[src/rtl/mux41_arb.sv]
// 4:1 round-robin arbitrated multiplexer with registered grant/select and a combinational data path.
// Optional per-owner hold timeout is compiled in with `define MUX41_ARB_TIMEOUT_EN.
module mux41_arb #(
  parameter int HOLD_MAX = 8
) (
  input  logic       clk,
  input  logic       rst_n,
  input  logic [3:0] req,
  input  logic [3:0] in1,
  input  logic [3:0] in2,
  input  logic [3:0] in3,
  input  logic [3:0] in4,
  output logic [3:0] gnt,
  output logic [1:0] sel,
  output logic [3:0] out,
  output logic       valid
);

  typedef enum logic {IDLE, GRANT} state_t;

  state_t     state_reg;
  logic [1:0] ptr_reg;
  logic [1:0] sel_reg;
  logic [3:0] gnt_reg;
  logic       valid_reg;

  if (HOLD_MAX < 2 || HOLD_MAX > 255) begin : g_hold_max_range
    $error("mux41_arb: HOLD_MAX must be within 2..255");
  end

  // Candidate tables: entry gi is the requester examined gi-th in search order.
  logic [1:0] next_base;
  logic [3:0] other_req;
  logic [1:0] idle_cand [4];
  logic [1:0] rot_cand  [4];
  logic [3:0] idle_hits;
  logic [3:0] rot_hits;

  assign next_base = sel_reg + 2'd1;
  assign other_req = req & ~gnt_reg;

  for (genvar gi = 0; gi < 4; gi++) begin : g_search
    assign idle_cand[gi] = ptr_reg + 2'(gi);
    assign rot_cand[gi]  = next_base + 2'(gi);
    assign idle_hits[gi] = req[idle_cand[gi]];
    assign rot_hits[gi]  = other_req[rot_cand[gi]];
  end

  logic       idle_hit;
  logic [1:0] idle_idx;
  logic       rot_hit;
  logic [1:0] rot_idx;

  always_comb begin
    idle_hit = |idle_hits;
    rot_hit  = |rot_hits;
    idle_idx = idle_cand[0];
    rot_idx  = rot_cand[0];
    for (int k = 3; k >= 0; k--) begin
      if (idle_hits[k]) idle_idx = idle_cand[k];
      if (rot_hits[k])  rot_idx  = rot_cand[k];
    end
  end

  logic hold_expired;
  logic owner_release;
  logic do_switch;

  assign owner_release = ~req[sel_reg];
  assign do_switch     = (state_reg == GRANT) && (owner_release || (hold_expired && rot_hit));

`ifdef MUX41_ARB_TIMEOUT_EN
  logic [7:0] hold_reg;

  assign hold_expired = (hold_reg == 8'(HOLD_MAX - 1));

  // Cleared while idle and on every hand-over, so each new owner starts at zero.
  always_ff @(posedge clk or negedge rst_n) begin
    if (!rst_n) begin
      hold_reg <= 8'd0;
    end else if (state_reg != GRANT || do_switch) begin
      hold_reg <= 8'd0;
    end else if (hold_expired) begin
      hold_reg <= 8'd0;
    end else begin
      hold_reg <= hold_reg + 8'd1;
    end
  end
`else
  assign hold_expired = 1'b0;
`endif

  always_ff @(posedge clk or negedge rst_n) begin
    if (!rst_n) begin
      state_reg <= IDLE;
      ptr_reg   <= 2'd0;
      sel_reg   <= 2'd0;
      gnt_reg   <= 4'b0000;
      valid_reg <= 1'b0;
    end else begin
      case (state_reg)
        IDLE: begin
          if (idle_hit) begin
            state_reg <= GRANT;
            sel_reg   <= idle_idx;
            gnt_reg   <= 4'b0001 << idle_idx;
            valid_reg <= 1'b1;
          end
        end
        GRANT: begin
          if (do_switch) begin
            ptr_reg <= next_base;
            if (rot_hit) begin
              // Hand over directly to the next requester without an idle bubble.
              sel_reg   <= rot_idx;
              gnt_reg   <= 4'b0001 << rot_idx;
              valid_reg <= 1'b1;
            end else begin
              state_reg <= IDLE;
              gnt_reg   <= 4'b0000;
              valid_reg <= 1'b0;
            end
          end
        end
        default: begin
          state_reg <= IDLE;
          gnt_reg   <= 4'b0000;
          valid_reg <= 1'b0;
        end
      endcase
    end
  end

  assign gnt   = gnt_reg;
  assign sel   = sel_reg;
  assign valid = valid_reg;

  always_comb begin
    case (sel_reg)
      2'd0:    out = in1;
      2'd1:    out = in2;
      2'd2:    out = in3;
      default: out = in4;
    endcase
    out = out & {4{valid_reg}};
  end

endmodule
[config.mk]
export PLATFORM = asap7
export DESIGN_NAME = mux41_arb
export DESIGN_NICKNAME = d
export VERILOG_FILES = /design/src/rtl/mux41_arb.sv
export SDC_FILE = /design/constraint.sdc
export NUM_CORES = 1
export LEC_CHECK = 0
export BUFFER_PORTS_ARGS = -buffer_cell BUFx4_ASAP7_75t_R
export CAP_MARGIN = 20
export CORE_UTILIZATION = 35
export CORNER = TC
export CTS_CLUSTER_SIZE = 28
export DETAILED_ROUTE_END_ITERATION = 8
export PLACE_DENSITY_LB_ADDON = 0.3
export SYNTH_ARGS = -nofsm -noshare
export SYNTH_HDL_FRONTEND = slang
export SYNTH_SLANG_ARGS = --single-unit
[constraint.sdc]
# times in ps, capacitances in fF
create_clock -name clk -period 280 [get_ports clk]
set_input_delay 28 -clock clk [delete_from_list [all_inputs] [get_ports clk]]
set_output_delay 28 -clock clk [all_outputs]
set_load 1 [all_outputs]
==> reports/results.txt, run 1 <==
Count leader, synth -> INVx1
FMAX -> 3.51 GHz
Crit start category -> register
Worst reg2reg path depth -> 6
Nets -> 202
R2r setup slk -> 8 ps
Die area -> 79.3 um^2
Post-synthesis cell area -> 16.7 um^2
Tot Pwr -> 0.000497 W
Register bit total from synthesis -> 10
RSZ-0062 raised after global routing -> yes
Routed WL -> 412 um
Setup_tns -> -16.8 ps
Critical path class -> register to output port
Largest net degree at the start of global routing -> 12
Max-slew violation count -> 0
ANT nets after route -> 0
Clock transition at path regs -> 22 ps
Period utilization -> 102%
R2r endpoint -> gnt[0]
Min-Delay Path Class -> input pin to async pin
Slowest cell delay on critical path -> 68 ps
DR vias/cell -> 6.62
First-pass DRT Iterations -> 2
Number of fill cells -> 245
Area after DPL -> 21.2 um^2
Final Hold Viols -> 0
Minimum hold slack -> 15.7 ps
Critical Path, Cell by Cell -> BUFx3 -> AND2x2 -> AO21x1 -> OR2x2 -> OA211x2 -> BUFx6f
Seq/Total Area, Yosys -> 22.7%
CP delay by family, top -> flip-flops
Register Area -> 3.79 um^2
Synthesis-to-layout area growth -> 32.7%
Setup violators final -> 4
Via count -> 1516
Setup crit start -> sel[1]
GP Congestion -> 0.514
Worst slew pin tran -> 82.7 ps
Buf+Inv Stages, Crit Path -> 2
Max FFs per register -> 4
WP data required -> 252 ps
Max_cap viols -> 0
Failing checks -> negative setup slack
YS warnings -> 1
CTS sink cnt -> 10
Status -> complete, but fails checks
Synth top area share -> 22.7%
Tmin final -> 285 ps
Clock Latency Late Sink -> 40 ps
Final WS setup -> -4.60 ps
Input/output buffers -> 32
Max-slew headroom -> 74.2%
DRT iter0 DRCs -> 44
Distinct cells, synth -> 37
Multi-input logic area -> 10.9 um^2
Pwr/cell area -> 22400 nW/um^2
WL/cell -> 1.80 um
Critical Path End -> out[1]
Final Instance Area -> 22.1 um^2
Starting density of the core -> 36.1%
Synthesized area per cell -> 0.125 um^2
Most instantiated cells after synthesis -> INVx1 (13), AO21x1 (11), AND2x2 (10), DFFASRHQNx1 (10), NAND2x1 (7)
CTS Root Cell -> BUFx2
Vias in the first global route -> 1380
Layout Cells excl Fill -> 229
Critical path arrival -> 257 ps
Max FO, Critical Path -> 5
Slowest cell on the critical path -> DFFASRHQNx1
Worst path depth -> 6
Die Y -> 8.91 um
Leak -> 16.6 nW
Row count -> 25
Area contributors post-synth -> DFFASRHQNx1 (23%), AO21x1 (5.8%), AND2x2 (5.2%)
Placed cell count -> 221
R2r startpoint -> sel[1]
Clock skew -> 3.15 ps
H-tree depth -> 1
Ports -> 33
Total track usage -> 6.50%
Core area -> 46.3 um^2
Crit. End Element -> output port
# diodes -> 0
Post-synth ARST share -> 100%
Max VDD drop -> 0.00480 V
Chip Width -> 8.91 um
Post-DP HPWL -> 329 um
Share of cells above drive strength 1 -> 49.2%
Max Buffers Root-to-Sink -> 2
Grt ovf -> 0
Num CTS Buffers -> 3
Main synth FF type -> DFFASRHQNx1
CTS tree -> done
Largest area contributor in the netlist -> DFFASRHQNx1
Drt drc -> 0
Synth Instances -> 134
First-pass GRT wire length -> 653 um
[cells in the final DEF, fill, tap and decap left out, drive strengths merged, types with 3 or more instances in the layout]
| cell | synthesis | routed |
|---|---|---|
| OR2 | 6 | 6 |
| INV | 15 | 15 |
| AND3 | 5 | 5 |
| TIEHI | 1 | 10 |
| AO22 | 4 | 4 |
| NAND2 | 7 | 7 |
| OA21 | 3 | 3 |
| OA211 | 6 | 6 |
| AND2 | 10 | 10 |
| AND4 | 6 | 6 |
| AOI21 | 6 | 6 |
| AO221 | 7 | 7 |
| DFFASRHQN | 10 | 10 |
| AO21 | 11 | 11 |
| BUF | 12 | 48 |
| NOR2 | 5 | 5 |
[worst min path at each step]
stage / endpoint / slack [ps] / depth (start not counted)
3_5_place_dp: gnt[0] / 32 / 1
3_3_place_gp: valid / 31 / 1
4_1_cts: sel[1] / 0.4 / 2
2_1_floorplan: gnt[0] / 7 / 0
6_report: ptr_reg[0] / 16 / 3
5_1_grt: sel[1] / 16 / 3
[what timing repair did]
| action | CTS | global route |
|---|---|---|
| gates resized for setup | 9 | 1 |
| setup endpoints to repair | 4 | 4 |
| hold endpoints to repair | 10 | 10 |
| setup buffers | 1 | 1 |
| pin swaps | 5 | 3 |
| hold buffers | 1 | 1 |
[metrics by stage]
step	setup slack, ps	utilization (%)
final	-4.60	47.8
after global routing	-11.3	47.8
after CTS	-4.83	47.5
after detailed placement	14.9	45.8
after global placement	17.6	45.8
after floorplan	30.7	-
[power breakdown]
part	switching (W)	leakage (nW)	total, W	internal (W)
logic	0.000157	14.4	0.000365	0.000208
registers	0.0000264	1.76	0.0000940	0.0000676
clock network	0.0000155	0.443	0.0000384	0.0000228
total	0.000199	16.6	0.000497	0.000298
[routing by layer]
layer | track usage (%) | routed length [um]
M2 | 13.9 | 148
M3 | 14.1 | 214
M4 | 0.892 | 32
M5 | 2.36 | 15
M6 | 0 | 0
M7 | 0 | 0
[layout make-up]
type                    count  area share [%]
well taps                  50            6.58
repair buffers             44            20.1
inverters                  15            3.16
flip-flops and latches     10            17.1
tie cells                  10            1.97
clock buffers               4            1.78
multi-input cells          96            49.2
[tightest hold or removal path: stages]
cell   delay [ps]
BUFx2          13
BUFx2          16
BUFx4          30
[cells by family (layout without fill, tap and decap cells)]
logic type / after synthesis / after routing / synth area share [%]
AO/OA/AOI/OAI: 53 / 53 / 41.3
AND/OR/NAND/NOR: 42 / 42 / 22.7
buffers and inverters: 27 / 63 / 12.1
flip-flops: 10 / 10 / 22.7
other: 1 / 10 / 0.262
XOR/XNOR: 1 / 1 / 0.961
(Power assumes the default switching activity.)
==> inputs of run 2 (changes only) <==
- SETUP_SLACK_MARGIN: default -> 30.0
- clock period: 280 -> 318 ps (I/O delays scaled with it)
==> reports/results.txt, run 2 (synthesis gave the netlist of run 1 again) <==
Status -> finished, final reports clean
Tmin final -> 285 ps
Input/output buffers -> 32 (unchanged)
Grt M3 use -> 14.6% (+0.53 points)
Crit. End Element -> output port
Leak -> 16.3 nW (-1.7%)
Leading cell type in the layout, fill and taps excluded -> BUFx4
Die Y -> 8.91 um (unchanged)
Routed WL -> 410 um (-0.49%)
DRT iter0 DRCs -> 20 (-55%)
Setup_tns -> 0 ps (+16.8 ps)
Clock Latency Late Sink -> 40 ps (about the same)
CTS tree -> done
Starting density of the core -> 36.1% (unchanged)
Post-DP HPWL -> 325 um (-1.3%)
GRT busiest layer -> M3
GR M4 Demand/Resource -> 1.68% (+0.79 points)
Final Hold Viols -> 0 (unchanged)
Die area -> 79.3 um^2 (unchanged)
Total track usage -> 6.59% (+0.091 points)
FMAX -> 3.50 GHz
First-pass DRT Iterations -> 3 (+1)
Max FO, Critical Path -> 5 (unchanged)
First-pass GRT wire length -> 652 um (-0.15%)
Synthesis-to-layout area growth -> 31.4%
Via count -> 1462 (-3.6%)
Ports -> 33 (unchanged)
Vias in the first global route -> 1400 (+1.4%)
WP data required -> 286 ps (+34 ps)
Largest net degree at the start of global routing -> 12 (unchanged)
Chip Width -> 8.91 um (unchanged)
Grt ovf -> 0 (unchanged)
Clock skew -> 2.63 ps (-0.517 ps)
Final Instance Area -> 21.9 um^2 (-0.92%)
GP Congestion -> 0.551 (+7.1%)
Crit start category -> register
GRT M2 Usage -> 13.3% (-0.58 points)
Max VDD drop -> 0.00335 V (-30%)
Placed cell count -> 217 (-1.8%)
Worst slew pin tran -> 72.9 ps (-9.77 ps)
Min-Delay Path Class -> input pin to async pin
RSZ-0062 raised after global routing -> yes
Area after DPL -> 20.8 um^2 (-1.7%)
Clock transition at path regs -> 20 ps (-2 ps)
CTS sink cnt -> 10 (unchanged)
Share of cells above drive strength 1 -> 48.6% (-0.57 points)
Max FFs per register -> 4 (unchanged)
WL/cell -> 1.81 um (+0.39%)
Layout Cells excl Fill -> 227 (-0.87%)
Period utilization -> 89.8%
Max-slew headroom -> 77.2% (+3.1 points)
Num CTS Buffers -> 3 (unchanged)
Max-slew violation count -> 0 (unchanged)
Row count -> 25 (unchanged)
Critical path class -> register to output port
Pwr/cell area -> 19800 nW/um^2 (-12%)
CTS Root Cell -> BUFx2
Tot Pwr -> 0.000434 W (-13%)
Critical path arrival -> 254 ps (-3 ps)
DR vias/cell -> 6.44 (-2.7%)
Max Buffers Root-to-Sink -> 2 (unchanged)
Max_cap viols -> 0 (unchanged)
Most frequent cells in the layout -> BUFx4 (28), INVx1 (12), AO21x1 (11)
Setup violators final -> 0 (-4)
Drt drc -> 0 (unchanged)
H-tree depth -> 1 (unchanged)
ANT nets after route -> 0 (unchanged)
Core area -> 46.3 um^2 (unchanged)
Nets -> 201 (-0.50%)
# diodes -> 0 (unchanged)
==> run 2: stage by stage <==
step / utilization [%] / worst slack (ps) / hold WS [ps]
floorplan: - / 68.7 / 10.6
global placement: 45.0 / 42.8 / 35.5
detailed placement: 45.0 / 40.8 / 35.9
CTS: 46.7 / 30.7 / 4.00
global route: 47.4 / 25.3 / 4.08
finish: 47.4 / 32.6 / 5.53
==> run 2: layout make-up <==
cell class	instances	area, um^2
fill	253	24.3
multi-input combinational	96	10.8
timing repair buffer	43	4.48
sequential	10	3.79
tap	50	1.46
inverter	15	0.714
tie	10	0.437
clock buffer	3	0.219
==> run 2: layer usage <==
| layer | vias up | wire length, um |
|---|---|---|
| M1 | 572 | - |
| M2 | 785 | 145 |
| M3 | 85 | 217 |
| M4 | 20 | 35 |
| M5 | 0 | 12 |
| M6 | 0 | 0 |
| M7 | - | 0 |
==> run 2: where the power goes <==
part | switching (W) | total [W] | internal (W)
clock network | 0.0000126 | 0.0000223 | 0.00000972
logic | 0.000142 | 0.000330 | 0.000188
registers | 0.0000213 | 0.0000809 | 0.0000595
total | 0.000176 | 0.000434 | 0.000258
==> run 2: timing repair <==
action | CTS | global route
hold buffers | 1 | 0
pin swaps | 1 | 2
setup endpoints to repair | 4 | 6
setup buffers | 4 | 2
hold endpoints to repair | 10 | 0
gates resized for setup | 7 | 5
==> run 2: final timing paths <==
kind / startpoint / to / slack (ps) / depth (start not counted)
min reg2reg: valid / valid / 58 / 1
max reg2reg: sel[1] / gnt[1] / 34 / 8
max in group asynchronous: rst_n / gnt[1] / 298 / 2
min: rst_n / ptr_reg[0] / 6 / 2
max: sel[1] / out[2] / 33 / 6
min in group clk: valid / valid / 58 / 1
==> run 2: worst max-delay path: stages (launching register included) <==
cell and delay [ps]:
DFFASRHQNx1 70, BUFx6f 26, AND2x2 20, AO21x1 21, OR2x2 22, OA211x2 36, BUFx6f 18
==> inputs of run 3 (changes only) <==
- clock period: 318 -> 340 ps (I/O delays scaled with it)
==> reports/results.txt, run 3 (synthesis gave the netlist of run 1 again) <==
DRT iter0 DRCs -> 31 (+55%)
Max Buffers Root-to-Sink -> 2 (unchanged)
Leading cell type in the layout, fill and taps excluded -> BUFx4
GP Congestion -> 0.540 (-2.1%)
WP data required -> 306 ps (+20 ps)
Setup violators final -> 0 (unchanged)
First-pass GRT wire length -> 644 um (-1.2%)
CTS tree -> done
CTS sink cnt -> 10 (unchanged)
Tot Pwr -> 0.000376 W (-13%)
Setup_tns -> 0 ps (unchanged)
Die area -> 79.3 um^2 (unchanged)
Core area -> 46.3 um^2 (unchanged)
Max_cap viols -> 0 (unchanged)
Max-slew violation count -> 0 (unchanged)
Max FFs per register -> 4 (unchanged)
Worst reg2reg path depth -> 6 (-2)
First-pass DRT Iterations -> 2 (-1)
Grt ovf -> 0 (unchanged)
Post-DP HPWL -> 310 um (-4.5%)
DRT M2 WL -> 146 um (+0.69%)
R2r startpoint -> sel[1]
RSZ-0062 raised after global routing -> no
Die Y -> 8.91 um (unchanged)
Number of fill cells -> 272 (+7.5%)
CTS Root Cell -> BUFx2
M3 wire len -> 200 um (-7.8%)
Share of cells above drive strength 1 -> 47.4% (-1.2 points)
Critical path class -> register to output port
Drt drc -> 0 (unchanged)
Clock skew -> 2.17 ps (-0.469 ps)
Period utilization -> 87.8%
Input/output buffers -> 32 (unchanged)
Leak -> 15.3 nW (-5.9%)
Tmin final -> 298 ps
Setup crit start -> sel[1]
ANT nets after route -> 0 (unchanged)
WL M4 -> 35 um (unchanged)
Synthesis-to-layout area growth -> 27.7%
Crit. End Element -> output port
Final Hold Viols -> 0 (unchanged)
Status -> finished, final reports clean
H-tree depth -> 1 (unchanged)
Row count -> 25 (unchanged)
Routed WL -> 391 um (-4.6%)
Largest net degree at the start of global routing -> 12 (unchanged)
Starting density of the core -> 36.1% (unchanged)
Crit start category -> register
Nets -> 197 (-2.0%)
FMAX -> 3.35 GHz
Clock Latency Late Sink -> 38 ps (about the same)
Clock transition at path regs -> 18 ps (-2 ps)
Via count -> 1491 (+2.0%)
Critical Path End -> out[2]
Max-slew headroom -> 78.0% (+0.78 points)
# diodes -> 0 (unchanged)
Pwr/cell area -> 17600 nW/um^2 (-11%)
Max FO, Critical Path -> 8 (+3)
Total track usage -> 6.34% (-0.25 points)
Critical path arrival -> 264 ps (+11 ps)
DR vias/cell -> 6.69 (+3.8%)
Chip Width -> 8.91 um (unchanged)
Min-Delay Path Class -> input pin to async pin
Worst slew pin tran -> 70.4 ps (-2.50 ps)
Ports -> 33 (unchanged)
WL/cell -> 1.75 um (-2.9%)
Max VDD drop -> 0.00265 V (-21%)
Num CTS Buffers -> 3 (unchanged)
R2r endpoint -> gnt[1]
Most frequent cells in the layout -> BUFx4 (32), INVx1 (12), AO21x1 (11)
Vias in the first global route -> 1408 (+0.57%)
R2r setup slk -> 62 ps (+28 ps)
==> run 3: changes by cell type in the layout (fill, tap and decap cells not counted), sizes merged <==
cell,change
BUF,-4
==> run 3: metrics by stage <==
| stage | cells | hold slack [ps] | area, um^2 | utilization [%] | setup WS [ps] |
|---|---|---|---|---|---|
| floorplan | 143 | 12.8 | 17.1 | - | 90.7 |
| global placement | 217 | 37.2 | 20.8 | 45.0 | 51.5 |
| detailed placement | 217 | 37.3 | 20.8 | 45.0 | 48.0 |
| CTS | 222 | 8.13 | 21.2 | 45.9 | 35.4 |
| global route | 223 | 6.54 | 21.3 | 46.0 | 31.7 |
| finish | 223 | 8.34 | 21.3 | 46.0 | 41.5 |
==> run 3: report_power, final <==
group	leakage, nW	switching [W]	internal, W	total, W
Combinational	13.3	0.000128	0.000155	0.000283
Clock	0.205	0.0000107	0.00000907	0.0000198
Sequential	1.76	0.0000174	0.0000557	0.0000731
==> run 3: metal layers <==
metal	share of wire [%]	GRT usage (%)
M6	0	0
M5	2.0	1.21
M7	0	0
M4	9.0	1.89
M3	51	14.0
M2	37	13.3
==> run 3: layout make-up <==
cell class / count / area (um^2) / share of cell area (%)
clock buffers: 3 / 0.219 / 1.03
inverters: 15 / 0.700 / 3.28
flip-flops and latches: 10 / 3.79 / 17.8
repair buffers: 39 / 3.86 / 18.1
multi-input cells: 96 / 10.8 / 50.9
well taps: 50 / 1.46 / 6.84
tie cells: 10 / 0.437 / 2.05
==> run 3: repair_timing <==
item	in CTS	in global routing
hold buffers	1	0
setup buffers	1	1
endpoints found under the hold margin	10	0
setup endpoints to repair	4	4
resized for setup	1	0
==> run 3: worst min-delay path by stage <==
stage,start,to,slack (ps)
after detailed placement,rst_n,valid,37
after floorplan,rst_n,gnt[0],13
final,rst_n,valid,8
after global placement,rst_n,valid,37
after global routing,rst_n,gnt[0],7
after CTS,rst_n,gnt[0],8
==> run 3: worst max-delay path, cell delays in order, from the launching register on <==
cell and delay [ps]:
DFFASRHQNx1 69, BUFx3 31, AND2x2 22, AO21x1 21, OR2x2 22, OA211x2 34
BUFx4 27
